$ cat src/rtl/fetch_stage_if.sv
// Instruction-memory request/response bus between the fetch stage and imem.
// master = fetch side (issues requests), slave = memory side (returns words).
interface fetch_stage_if #(
  parameter int DATA_WIDTH = 32
);
  logic                  imem_req;
  logic [DATA_WIDTH-1:0] imem_addr;
  logic                  imem_rvalid;
  logic [DATA_WIDTH-1:0] imem_rdata;

  modport master (
    output imem_req,
    output imem_addr,
    input  imem_rvalid,
    input  imem_rdata
  );

  modport slave (
    input  imem_req,
    input  imem_addr,
    output imem_rvalid,
    output imem_rdata
  );
endinterface

$ cat src/rtl/fetch_stage.sv
// RV32I instruction-fetch stage: owns PC_F, one outstanding imem request, fills IF/ID.
// Optional macro FETCH_MISALIGN_TRAP_EN enables the misaligned-redirect trap and HALT state.
module fetch_stage #(
  parameter int                    DATA_WIDTH = 32,
  parameter logic [DATA_WIDTH-1:0] RESET_PC   = '0,
  parameter logic [DATA_WIDTH-1:0] NOP_INSTR  = 32'h13
) (
  input  logic                  clk,
  input  logic                  rst_n,
  input  logic                  PCsrc_E,
  input  logic [DATA_WIDTH-1:0] PCTarget_E,
  input  logic                  stall_F,
  input  logic                  flush_D,
  fetch_stage_if.master         imem,
  output logic [DATA_WIDTH-1:0] instr_D,
  output logic [DATA_WIDTH-1:0] PC_D,
  output logic [DATA_WIDTH-1:0] PCPlus4_D,
  output logic                  valid_D,
  output logic                  misalign_trap_F
);

  typedef enum logic [2:0] {
    S_IDLE,
    S_ISSUE,
    S_WAIT,
    S_HOLD,
    S_DROP
`ifdef FETCH_MISALIGN_TRAP_EN
    , S_HALT
`endif
  } state_t;

  localparam logic [DATA_WIDTH-1:0] ALIGN_MASK = {{(DATA_WIDTH-2){1'b1}}, 2'b00};

  state_t                state, state_next;
  logic [DATA_WIDTH-1:0] pc_f, pc_next, pc_plus4, hold_buf, fetch_word;
  logic                  redirect, deliver, latch_hold, trap_set;

  assign pc_plus4       = pc_f + DATA_WIDTH'(4);
  assign fetch_word     = (state == S_HOLD) ? hold_buf : imem.imem_rdata;
  assign imem.imem_req  = (state == S_ISSUE);
  assign imem.imem_addr = pc_f;

`ifdef FETCH_MISALIGN_TRAP_EN
  // Once halted, further redirects are ignored until reset.
  assign redirect = PCsrc_E && (state != S_HALT);
`else
  assign redirect = PCsrc_E;
`endif

  always_comb begin
    state_next = state;
    pc_next    = pc_f;
    deliver    = 1'b0;
    latch_hold = 1'b0;
    trap_set   = 1'b0;
    case (state)
      S_IDLE:  state_next = S_ISSUE;
      S_ISSUE: state_next = redirect ? S_DROP : S_WAIT;
      S_WAIT: begin
        if (redirect) begin
          state_next = imem.imem_rvalid ? S_ISSUE : S_DROP;
        end else if (imem.imem_rvalid) begin
          if (!stall_F) begin
            deliver    = 1'b1;
            state_next = S_ISSUE;
          end else begin
            latch_hold = 1'b1;
            state_next = S_HOLD;
          end
        end
      end
      S_HOLD: begin
        if (redirect) begin
          state_next = S_ISSUE;
        end else if (!stall_F) begin
          deliver    = 1'b1;
          state_next = S_ISSUE;
        end
      end
      S_DROP: begin
        if (!redirect && imem.imem_rvalid) state_next = S_ISSUE;
      end
      default: state_next = state;
    endcase

    if (redirect) begin
      pc_next = PCTarget_E & ALIGN_MASK;
    end else if (deliver) begin
      pc_next = pc_plus4;
    end

`ifdef FETCH_MISALIGN_TRAP_EN
    if (redirect && (PCTarget_E[1:0] != 2'b00)) begin
      trap_set   = 1'b1;
      pc_next    = PCTarget_E;
      state_next = S_HALT;
    end
`endif
  end

  always_ff @(posedge clk or negedge rst_n) begin
    if (!rst_n) begin
      state    <= S_IDLE;
      pc_f     <= RESET_PC;
      hold_buf <= '0;
    end else begin
      state <= state_next;
      pc_f  <= pc_next;
      if (latch_hold) hold_buf <= imem.imem_rdata;
    end
  end

  always_ff @(posedge clk or negedge rst_n) begin
    if (!rst_n) begin
      instr_D   <= NOP_INSTR;
      PC_D      <= '0;
      PCPlus4_D <= '0;
      valid_D   <= 1'b0;
    end else if (flush_D || redirect) begin
      instr_D <= NOP_INSTR;
      valid_D <= 1'b0;
    end else if (!stall_F) begin
      if (deliver) begin
        instr_D   <= fetch_word;
        PC_D      <= pc_f;
        PCPlus4_D <= pc_plus4;
        valid_D   <= 1'b1;
      end else begin
        instr_D <= NOP_INSTR;
        valid_D <= 1'b0;
      end
    end
  end

`ifdef FETCH_MISALIGN_TRAP_EN
  always_ff @(posedge clk or negedge rst_n) begin
    if (!rst_n) begin
      misalign_trap_F <= 1'b0;
    end else if (trap_set) begin
      misalign_trap_F <= 1'b1;
    end
  end
`else
  assign misalign_trap_F = 1'b0;
  logic unused_trap;
  assign unused_trap = trap_set;
`endif

endmodule
$ cat src/flat_wrapper.sv
// flat-port wrapper written by rule: the top's interface ports become plain ports
module fetch_stage_flat 
#(
  parameter int                    DATA_WIDTH = 32,
  parameter logic [DATA_WIDTH-1:0] RESET_PC   = '0,
  parameter logic [DATA_WIDTH-1:0] NOP_INSTR  = 32'h13
)
  (clk, rst_n, PCsrc_E, PCTarget_E, stall_F, flush_D, instr_D, PC_D, PCPlus4_D, valid_D, misalign_trap_F, imem_imem_req, imem_imem_addr, imem_imem_rvalid, imem_imem_rdata);
  fetch_stage_if #(.DATA_WIDTH(DATA_WIDTH)) imem_i ();
  input  logic clk;
  input  logic rst_n;
  input  logic PCsrc_E;
  input  logic [DATA_WIDTH-1:0] PCTarget_E;
  input  logic stall_F;
  input  logic flush_D;
  output logic [DATA_WIDTH-1:0] instr_D;
  output logic [DATA_WIDTH-1:0] PC_D;
  output logic [DATA_WIDTH-1:0] PCPlus4_D;
  output logic valid_D;
  output logic misalign_trap_F;
  output wire logic [$bits(imem_i.imem_req)-1:0] imem_imem_req;
  output wire logic [$bits(imem_i.imem_addr)-1:0] imem_imem_addr;
  input wire logic [$bits(imem_i.imem_rvalid)-1:0] imem_imem_rvalid;
  input wire logic [$bits(imem_i.imem_rdata)-1:0] imem_imem_rdata;
  assign imem_imem_req = imem_i.imem_req;
  assign imem_imem_addr = imem_i.imem_addr;
  assign imem_i.imem_rvalid = imem_imem_rvalid;
  assign imem_i.imem_rdata = imem_imem_rdata;
  fetch_stage #(.DATA_WIDTH(DATA_WIDTH), .RESET_PC(RESET_PC), .NOP_INSTR(NOP_INSTR)) u_core (.clk(clk), .rst_n(rst_n), .PCsrc_E(PCsrc_E), .PCTarget_E(PCTarget_E), .stall_F(stall_F), .flush_D(flush_D), .imem(imem_i), .instr_D(instr_D), .PC_D(PC_D), .PCPlus4_D(PCPlus4_D), .valid_D(valid_D), .misalign_trap_F(misalign_trap_F));
endmodule
$ cat config.mk
export PLATFORM = ihp-sg13g2
export DESIGN_NAME = fetch_stage_flat
export DESIGN_NICKNAME = d
export VERILOG_FILES = /design/src/rtl/fetch_stage_if.sv /design/src/rtl/fetch_stage.sv /design/src/flat_wrapper.sv
export SDC_FILE = /design/constraint.sdc
export NUM_CORES = 1
export LEC_CHECK = 0
export BUFFER_PORTS_ARGS = -buffer_cell sg13g2_buf_2
export CORE_UTILIZATION = 49
export CTS_CLUSTER_SIZE = 7
export DETAILED_ROUTE_END_ITERATION = 16
export PLACE_DENSITY = 0.82
export REMOVE_ABC_BUFFERS = 1
export SYNTH_ARGS = -nofsm -noshare
export SYNTH_HDL_FRONTEND = slang
export SYNTH_SLANG_ARGS = --single-unit
$ cat constraint.sdc
create_clock -name clk -period 1.5 [get_ports clk]
set_clock_uncertainty 0.2 [all_clocks]
set_input_delay 0.075 -clock clk [delete_from_list [all_inputs] [get_ports clk]]
set_output_delay 0.075 -clock clk [all_outputs]
set_load 0.01 [all_outputs]
==> impl_metrics.tcl, run 1 <==
set metrics [dict create \
    grt_antenna_before_repair 0 \
    p_total_uw 14900 \
    start_util_pct 50.6 \
    grt_pass1_wl_um 50800 \
    cts.clk_slew.worst_paths_ns 0.03 \
    reg2reg_from "u_core.imem.imem_addr[6]$_DFFE_PN0P_" \
    tap_cells 0 \
    slew_headroom_pct 85.6 \
    final_max_slew_viol_count 0 \
    vdd_drop_max_mv 15.6 \
    overflow 0 \
    crit_type "reg2reg" \
    synth.yosys.seq_area_share_pct 56.5 \
    pin_count 201 \
    fin_area_um2 19100 \
    vias_per_cell 6.09 \
    crit_path_start_kind "flip-flop" \
    rr_endpoint "u_core.imem.imem_addr[29]$_DFFE_PN0P_" \
    place_inst 982 \
    crit_path_start "u_core.imem.imem_addr[6]$_DFFE_PN0P_" \
    crit_path_end_kind "flip-flop" \
    ctsLongestPathBuffers 3 \
    multi_input_area_um2 5070 \
    vias 6877 \
    cts_sinks 158 \
    period_needed_ns 1.55 \
    crit_fanout 8 \
    min_from "imem_imem_rdata[27]" \
    yosys-top-cells-count "dfrbpq_1, mux2_1, nand2_1" \
    grt_pass1_vias 6887 \
    worstRegToRegCells 9 \
    finalCritPeriodShare_pct 103 \
    crit_arrival_ns 1.60 \
    synth.area.top_cells "dfrbpq_1, mux2_1, a22oi_1, o21ai_1, nand2_1" \
    drc 0 \
    die_w_um 202 \
    power.density_nw_per_um2 781 \
    gp_congestion 0.570 \
    crit_path_end "u_core.imem.imem_addr[29]$_DFFE_PN0P_" \
    yosysTopAreaCell "dfrbpq_1" \
    hp-class "in2reg" \
    avgRoutedWirePerCell_um 30.1 \
    synth-seq-cells 158 \
    totalWireLength_um 34100 \
    regArea_um2 7750 \
    rsz0062_at_grt "true" \
    n_fill_cell 1094 \
    status "finished with violations" \
    netlist_instances 720 \
    yosys.area.top_type_share_pct 56.5 \
    drt_iter0_drc 522 \
    clk_latency_ns 0.37 \
    ys_types 32 \
    ant_nets 0 \
    cts_buffers 49 \
    post-dp-hpwl_um 23600 \
    layoutNonFillerInstCount 1130 \
    fmax_ghz 0.645 \
    die_h_um 202 \
    violations "fanout limit, setup timing" \
    maxCapViolCount 0 \
    core_um2 27100 \
    placed_area_um2 16100 \
    avgSynthCellArea_um2 19.0 \
    dieArea_um2 40900 \
    worst_pin_slew_ns 0.360 \
    rows 43 \
    cts_tree "built" \
    finalHoldViolations 0 \
    synth_top_flop_cell "dfrbpq_1" \
    drv_fanout 1 \
    io_buffers 191 \
    ctsRootBufferMaster "buf_8" \
    first_pass_iters 5 \
    synth.cell_area_um2 13700 \
    ff2ff_setup_slack_ns -0.05 \
    grt_max_degree 17 \
    drive_gt1_share_pct 27.1 \
    area_growth_pct 39.2 \
    p_leak_uw 0.691 \
    worst_slack_ns -0.0509 \
    antenna_cells 0 \
    crit_required_ns 1.55 \
    cts_max_level 5 \
    ys_warn_count 1 \
    dp_slack_ns -0.0939 \
    yosysMostFrequentCell "dfrbpq_1" \
    grtUsageTotal_pct 10.7 \
    fin_nets 1200 \
    finalSetupViolCount 18 \
]
## power breakdown
group	switching, uW	internal (uW)
clock network	1420	3160
registers	432	7400
logic	1180	1310
total	3030	11900
## critical path, stage by stage, from the launching register on
cell and delay (ns):
dfrbpq_2 0.18, nand3_1 0.10, buf_4 0.11, nor4_2 0.18, buf_8 0.14, nand4_1 0.11
buf_2 0.15, buf_1 0.08, or3_1 0.12, nand3_1 0.04
## how the worst min path moves through the flow
stage / endpoint / depth (start not counted) / slack [ns]
after floorplan: u_core.PCPlus4_D[10]$_DFFE_PN0P_ / 0 / -0.03
after global placement: u_core.imem.imem_addr[28]$_DFFE_PN0P_ / 3 / 0.06
after detailed placement: u_core.imem.imem_addr[28]$_DFFE_PN0P_ / 3 / 0.07
after CTS: u_core.hold_buf[27]$_DFFE_PN0P_ / 3 / 0.05
after global routing: u_core.hold_buf[27]$_DFFE_PN0P_ / 3 / 0.05
final: u_core.hold_buf[27]$_DFFE_PN0P_ / 3 / 0.07
## sequential cells by signal, summed over array words and instances (netlist names)
signal                 cells
u_core.PC_D               30
u_core.valid_D             1
u_core.imem.imem_addr     30
u_core.hold_buf           32
u_core.instr_D            32
u_core.state               3
u_core.PCPlus4_D          30
## cells by family after synthesis
group / Yosys count / synth area share (%)
xor gates and xnor gates: 29 / 3.07
DFF: 158 / 56.5
and+or+nand+nor: 194 / 12.8
muxes: 89 / 11.8
buffers and inverters: 125 / 6.73
other: 1 / 0.0530
AOI/OAI and AO/OA: 124 / 9.03
## per-stage QoR
stage	util (%)	hold slack, ns	TNS (ns)
final	70.5	0.0695	-0.326
after global routing	70.5	0.0499	-2.80
after CTS	69.7	0.0461	-0.140
after detailed placement	59.3	0.0662	-0.365
after global placement	59.3	0.0617	-0.0541
after floorplan	-	-0.0280	-217.54
## layout by cell type (no fill, tap or decap), types with 4 or more instances in the layout
cell type and instances:
o21ai_1 57, nand4_1 14, a22oi_1 52, inv_1 50, nand2b_1 4, a21o_1 4
dfrbpq_1 155, buf_8 40, nor2b_1 7, nand3_1 37, and3_1 4, nor2_1 21
dlygate4sd3_1 75, mux2_1 89, and2_1 7, nor4_2 4, a21oi_1 10, nand2_1 65
buf_16 17, tielo 7, xor2_1 16, or3_1 13, buf_1 112, buf_4 11
buf_2 223, xnor2_1 13
## per-layer routing
metal	GRT usage (%)	routed length, um	part of all wire, %
Metal2	27.7	17800	52
Metal3	16.0	14500	43
Metal4	0.432	1660	4.9
Metal5	0	17	0.050
## what timing repair did
action                                 in CTS  in global routing
hold buffers                               75                  0
pin swaps                                  20                 20
gates resized for setup                     3                 21
setup buffers                               5                 18
endpoints found under the hold margin     127                  0
setup endpoints to repair                  17                 76
## final cells by class
type	count	share of cell area, %
flip-flops and latches	158	40.6
multi-input cells	436	26.6
repair buffers	429	23.2
clock buffers	49	7.88
inverters	49	1.41
tie cells	7	0.266
clock inverters	2	0.0571
Power figures use the tool's default switching activity.
==> run 2: changes to the inputs <==
Settings changed: CELL_PAD_IN_SITES_DETAIL_PLACEMENT set to 1, CELL_PAD_IN_SITES_GLOBAL_PLACEMENT set to 2, CORE_UTILIZATION 49 to 33, GPL_TIMING_DRIVEN set to 0.
==> impl_metrics.tcl, run 2 (synthesized netlist as in run 1, its figures left out) <==
set metrics [dict create \
    crit_fanout 4 \
    vias_per_cell 5.87 \
    cts_max_level 5 \
    fin_area_um2 20600 \
    p_clk_share_pct 30.7 \
    crit_required_ns 1.56 \
    violations "fanout limit, setup timing" \
    vias 6930 \
    routed-wl-metal3_um 18400 \
    crit_type "reg2reg" \
    area_growth_pct 50.0 \
    cts.clk_slew.worst_paths_ns 0.03 \
    final_common_cell "buf_2" \
    die_w_um 239 \
    status "finished with violations" \
    io_buffers 191 \
    post-dp-hpwl_um 27800 \
    fmax_ghz 0.611 \
    slew_headroom_pct 89.7 \
    core_um2 40700 \
    grt_pass1_wl_um 58700 \
    grtUsageTotal_pct 8.99 \
    tns_ns -2.42 \
    finalHoldViolations 0 \
    dieArea_um2 57000 \
    pwr-share-comb_pct 17.3 \
    fin_nets 1251 \
    mostFrequentLayoutCells "buf_2, dfrbpq_1, buf_1" \
    hp-class "in2reg" \
    crit_path_end_kind "flip-flop" \
    seq_power_share_pct 52.0 \
    holdWs_ns 0.0670 \
    rsz0062_at_grt "true" \
    ctsRootBufferMaster "buf_8" \
    crit_path_start_kind "flip-flop" \
    n_fill_cell 2627 \
    ctsLongestPathBuffers 3 \
    internal_power_uw 12000 \
    dp_slack_ns -1.15 \
    antenna_cells 0 \
    wl_metal2_um 21700 \
    avgRoutedWirePerCell_um 34.2 \
    drt_iter0_drc 265 \
    finalSetupViolCount 49 \
    totalWireLength_um 40300 \
    drc 0 \
    maxCapViolCount 0 \
    reg.largest.list "u_core.hold_buf (32), u_core.instr_D (32)" \
    grt_pass1_vias 7584 \
    worst_slack_ns -0.137 \
    grt_max_degree 17 \
    tap_cells 0 \
    drive_gt1_share_pct 32.3 \
    start_util_pct 33.7 \
    worst_pin_slew_ns 0.259 \
    die_h_um 239 \
    p_leak_uw 1.33 \
    vdd_drop_max_mv 13.6 \
    first_pass_iters 4 \
    ant_nets 0 \
    cts_sinks 158 \
    clk_latency_ns 0.37 \
    swShare_pct 20.9 \
    period_needed_ns 1.64 \
    crit_arrival_ns 1.69 \
    cts_tree "built" \
    p_sw_uw 3170 \
    gp_congestion 0.545 \
    wl_metal4_um 315 \
    grt_antenna_before_repair 0 \
    placed_area_um2 15500 \
    rows 53 \
    overflow 0 \
    final_max_slew_viol_count 0 \
    drv_fanout 1 \
    finalCritPeriodShare_pct 109 \
    cts_buffers 49 \
    power.density_nw_per_um2 737 \
    pin_count 201 \
]
-- run 2: routing by layer --
layer | track usage (%) | part of all wire [%] | up-vias
Metal3 | 14.9 | 46 | 74
Metal5 | 0 | 0.045 | -
Metal2 | 21.7 | 54 | 3331
Metal1 | - | - | 3523
Metal4 | 0.0306 | 0.78 | 2
-- run 2: through the flow --
stage	instances	power, uW	util, %
6_report	1181	15100	50.5
5_1_grt	1181	15700	50.5
4_1_cts	1117	15000	47.0
3_5_place_dp	938	10100	38.2
3_3_place_gp	841	10100	36.4
2_1_floorplan	650	8930	-
-- run 2: worst paths after layout --
kind | from | to | slack [ns] | cells past startpoint
setup reg to reg | u_core.imem.imem_addr[6]$_DFFE_PN0P_ | u_core.PCPlus4_D[20]$_DFFE_PN0P_ | -0.14 | 11
max in group asynchronous | rst_n | u_core.instr_D[0]$_DFFE_PN1P_ | 0.13 | 6
min in group asynchronous | rst_n | u_core.instr_D[24]$_DFFE_PN0P_ | 0.33 | 3
hold / removal | PCTarget_E[30] | u_core.imem.imem_addr[30]$_DFFE_PN0P_ | 0.07 | 4
setup / recovery | u_core.imem.imem_addr[6]$_DFFE_PN0P_ | u_core.PCPlus4_D[20]$_DFFE_PN0P_ | -0.14 | 11
hold reg to reg | u_core.PCPlus4_D[8]$_DFFE_PN0P_ | u_core.PCPlus4_D[8]$_DFFE_PN0P_ | 0.08 | 2
-- run 2: critical path, cell delays in order, from the launching register on --
cell	delay [ns]
dfrbpq_2	0.19
nand3_1	0.11
buf_4	0.12
buf_8	0.08
buf_8	0.07
nor3_2	0.14
buf_2	0.12
buf_1	0.07
nand4_1	0.10
buf_2	0.12
xnor2_1	0.09
mux2_1	0.11
-- run 2: cell type report --
class,count,area [um^2],area share (%)
clock inverter,2,10.9,0.0530
timing repair buffer,480,5780,28.1
inverter,49,267,1.30
tie,7,50.8,0.247
clock buffer,49,1500,7.32
sequential,158,7770,37.8
multi-input combinational,436,5160,25.1
-- run 2: power by group through the flow --
| stage | Combinational [uW] | Sequential, uW | Clock, uW |
|---|---|---|---|
| floorplan | 960 | 7970 | 0 |
| global placement | 2110 | 7940 | 0 |
| detailed placement | 2180 | 7930 | 0 |
| CTS | 2480 | 7870 | 4700 |
| global route | 2870 | 7980 | 4900 |
| finish | 2620 | 7880 | 4660 |
-- run 2: timing repair --
action / 4_1_cts / 5_1_grt
hold buffers: 75 / 0
endpoints found under the hold margin: 104 / 0
setup endpoints to repair: 154 / 108
setup buffers: 58 / 93
pin swaps: 34 / 74
resized for setup: 114 / 109
==> run 3: changes to the inputs <==
--- a/config.mk
+++ b/config.mk
@@ -6,12 +6,14 @@
 export NUM_CORES = 1
 export LEC_CHECK = 0
+export ABC_AREA = 1
 export BUFFER_PORTS_ARGS = -buffer_cell sg13g2_buf_2
 export CELL_PAD_IN_SITES_DETAIL_PLACEMENT = 1
 export CELL_PAD_IN_SITES_GLOBAL_PLACEMENT = 2
-export CORE_UTILIZATION = 33
+export CORE_UTILIZATION = 31
 export CTS_CLUSTER_SIZE = 7
 export DETAILED_ROUTE_END_ITERATION = 16
 export GPL_TIMING_DRIVEN = 0
-export PLACE_DENSITY = 0.82
+export HOLD_SLACK_MARGIN = 0.02
+export PLACE_DENSITY = 0.81
 export REMOVE_ABC_BUFFERS = 1
 export SYNTH_ARGS = -nofsm -noshare
==> constraint.sdc (replaced) <==
create_clock -name clk -period 1.5 [get_ports clk]
set_clock_uncertainty 0.2 [all_clocks]
set_input_delay 0.075 -clock clk [delete_from_list [all_inputs] [get_ports clk]]
set_output_delay 0.075 -clock clk [all_outputs]
set_load 0.1 [all_outputs]
==> impl_metrics.tcl, run 3 <==
set metrics [dict create \
    top_layer_used "Metal5" \
    crit_fanout 4 \
    ant_nets 0 \
    multi_input_area_um2 4460 \
    period_needed_ns 1.81 \
    cts_buffers 49 \
    vias_per_cell 5.75 \
    synthMuxAreaShare_pct 2.81 \
    cts_max_level 5 \
    drt_iter0_drc 360 \
    antenna_cells 0 \
    ctsLongestPathBuffers 3 \
    vdd_drop_max_mv 12.0 \
    finalSetupViolCount 42 \
    routed-wl-metal3_um 16000 \
    crit_path_start_kind "flip-flop" \
    final_common_cell "buf_2" \
    synth_compound_area_share_pct 14.4 \
    cts_tree "built" \
    area_growth_pct 46.5 \
    pwr-share-comb_pct 7.5 \
    n_fill_cell 2734 \
    first_pass_iters 5 \
    grt_pass1_wl_um 55100 \
    synth_top_flop_cell "dfrbpq_1" \
    grtUsageTotal_pct 8.43 \
    avgSynthCellArea_um2 17.3 \
    placed_area_um2 15000 \
    synth-seq-cells 158 \
    slew_headroom_pct 89.2 \
    internal_power_uw 9220 \
    avgRoutedWirePerCell_um 31.5 \
    hp-class "in2reg" \
    holdWs_ns 0.00167 \
    mostFrequentLayoutCells "buf_2, dfrbpq_1, o21ai_1" \
    finalHoldViolations 0 \
    fin_nets 1243 \
    synthXorXnorAreaFrac_pct 2.01 \
    synth.cell_area_um2 13000 \
    final_max_slew_viol_count 0 \
    p_clk_share_pct 41.1 \
    vias 6741 \
    tap_cells 0 \
    start_util_pct 31.8 \
    crit_arrival_ns 1.86 \
    fmax_ghz 0.553 \
    swShare_pct 18.6 \
    reg.largest.list "u_core.hold_buf (32), u_core.instr_D (32)" \
    worst_pin_slew_ns 0.271 \
    drv_fanout 1 \
    violations "fanout limit, setup timing" \
    finalCritPeriodShare_pct 121 \
    grt_antenna_before_repair 0 \
    post-dp-hpwl_um 26900 \
    netlist_instances 751 \
    crit_type "reg2reg" \
    cts_sinks 158 \
    regArea_um2 7750 \
    wl_metal4_um 467 \
    synth_comb_area_leader "compound AO/OA/AOI/OAI gates" \
    cts.clk_slew.worst_paths_ns 0.03 \
    synth.area.top_cells "dfrbpq_1, o21ai_1, a21oi_1, nor2_1, nand2_1" \
    crit_path_end_kind "flip-flop" \
    yosys-top-cells-count "dfrbpq_1, o21ai_1, nor2_1" \
    cp_slowest_stage_delay_ns 0.19 \
    ys_warn_count 1 \
    yosys.area.top_type_share_pct 59.6 \
    yosysTopAreaCell "dfrbpq_1" \
    grt_max_degree 17 \
    seq_power_share_pct 51.4 \
    p_sw_uw 2110 \
    fin_area_um2 19000 \
    synth.yosys.seq_area_share_pct 59.6 \
    totalWireLength_um 36900 \
    grt_pass1_vias 7381 \
    die_h_um 240 \
    rows 53 \
    pin_count 201 \
    cpMostUsedCell "nor3_2" \
    yosysMostFrequentCell "dfrbpq_1" \
    die_w_um 240 \
    final_core_util_pct 46.5 \
    dp_slack_ns -1.46 \
    p_total_uw 11300 \
    worst_slack_ns -0.309 \
    status "finished with violations" \
    io_buffers 191 \
    gp_congestion 0.509 \
    worstPathCellList "nand2_2, nor3_2, nand4_1, buf_2, nor3_2, buf_8, nand2_2, nor3_2, inv_2, nor2_2, buf_1, nand3_1, nand3_1, nand2_1" \
    overflow 0 \
    crit_required_ns 1.55 \
    rsz0062_at_grt "true" \
    maxCapViolCount 0 \
    wl_metal2_um 20500 \
    power.density_nw_per_um2 596 \
    drive_gt1_share_pct 30.6 \
    ys_types 27 \
    synth-simple-area-share_pct 14.4 \
    dieArea_um2 57400 \
    clk_latency_ns 0.37 \
    ctsRootBufferMaster "buf_8" \
    slowest_stage "dfrbpq_2" \
    core_um2 40900 \
    p_leak_uw 1.42 \
    drc 0 \
]
run 3: cell types whose count changed after synthesis, moves of 24 or more:
cell and delta:
mux2_1 -70, a21oi_1 +62, nor2_1 +55, o21ai_1 +39, nand2b_1 +29, a22oi_1 -24
run 3: per-layer routing:
| layer | vias to the layer above | track usage, % |
|---|---|---|
| Metal1 | 3442 | - |
| Metal4 | 4 | 0 |
| Metal2 | 3220 | 21.5 |
| Metal3 | 75 | 13.1 |
| Metal5 | - | 0 |
run 3: path summary, 6_finish.rpt:
kind / from / endpoint / slack, ns / cells after the start
worst max-delay path: u_core.imem.imem_addr[3]$_DFFE_PN0P_ / u_core.PCPlus4_D[22]$_DFFE_PN0P_ / -0.31 / 14
worst min-delay path: PCsrc_E / u_core.imem.imem_addr[19]$_DFFE_PN0P_ / 0.002 / 6
worst max register to register: u_core.imem.imem_addr[3]$_DFFE_PN0P_ / u_core.PCPlus4_D[22]$_DFFE_PN0P_ / -0.31 / 14
worst min register to register: u_core.instr_D[16]$_DFFE_PN0P_ / u_core.instr_D[16]$_DFFE_PN0P_ / 0.08 / 2
max in group asynchronous: rst_n / u_core.hold_buf[25]$_DFFE_PN0P_ / 0.24 / 6
min in group asynchronous: rst_n / u_core.PCPlus4_D[14]$_DFFE_PN0P_ / 0.03 / 3
run 3: logic make-up (layout without fill, tap and decap cells):
family                 count (synthesis)  count (layout)
flip-flops                           158             158
AO/OA/AOI/OAI                        199             199
multiplexers                          20              20
other                                  1               7
XOR/XNOR                              18              18
AND/OR/NAND/NOR                      230             230
buffers and inverters                125             541
run 3: repair_timing:
| item | CTS | global route |
|---|---|---|
| hold endpoints to repair | 116 | 6 |
| setup buffers | 58 | 35 |
| gates resized for setup | 116 | 65 |
| setup endpoints to repair | 146 | 158 |
| pin swaps | 23 | 33 |
| hold buffers | 68 | 4 |
run 3: final cells by class:
type                    count  share of cell area (%)
clock buffers              49                    7.91
clock inverters             2                  0.0573
inverters                  71                    2.21
multi-input cells         467                    23.5
flip-flops and latches    158                    40.8
tie cells                   7                   0.267
repair buffers            419                    25.3
run 3: worst max-delay path, delay by kind of cell, from the launching register on:
| kind | cells | cell delay [ns] |
|---|---|---|
| flip-flops | 1 | 0.19 |
| AND/OR/NAND/NOR | 10 | 0.92 |
| buffers and inverters | 4 | 0.38 |
run 3: per-stage QoR:
stage | std cells | TNS, ns
2_1_floorplan | 703 | -274.73
3_3_place_gp | 894 | -777.50
3_5_place_dp | 995 | -140.34
4_1_cts | 1147 | -40.23
5_1_grt | 1173 | -12.78
6_report | 1173 | -7.63
run 3: power groups by stage:
stage	Clock (uW)	Combinational (uW)	Sequential, uW
floorplan	0	194	6090
global placement	0	660	5890
detailed placement	0	693	5870
CTS	4720	826	5820
global route	4910	910	5820
finish	4660	853	5820
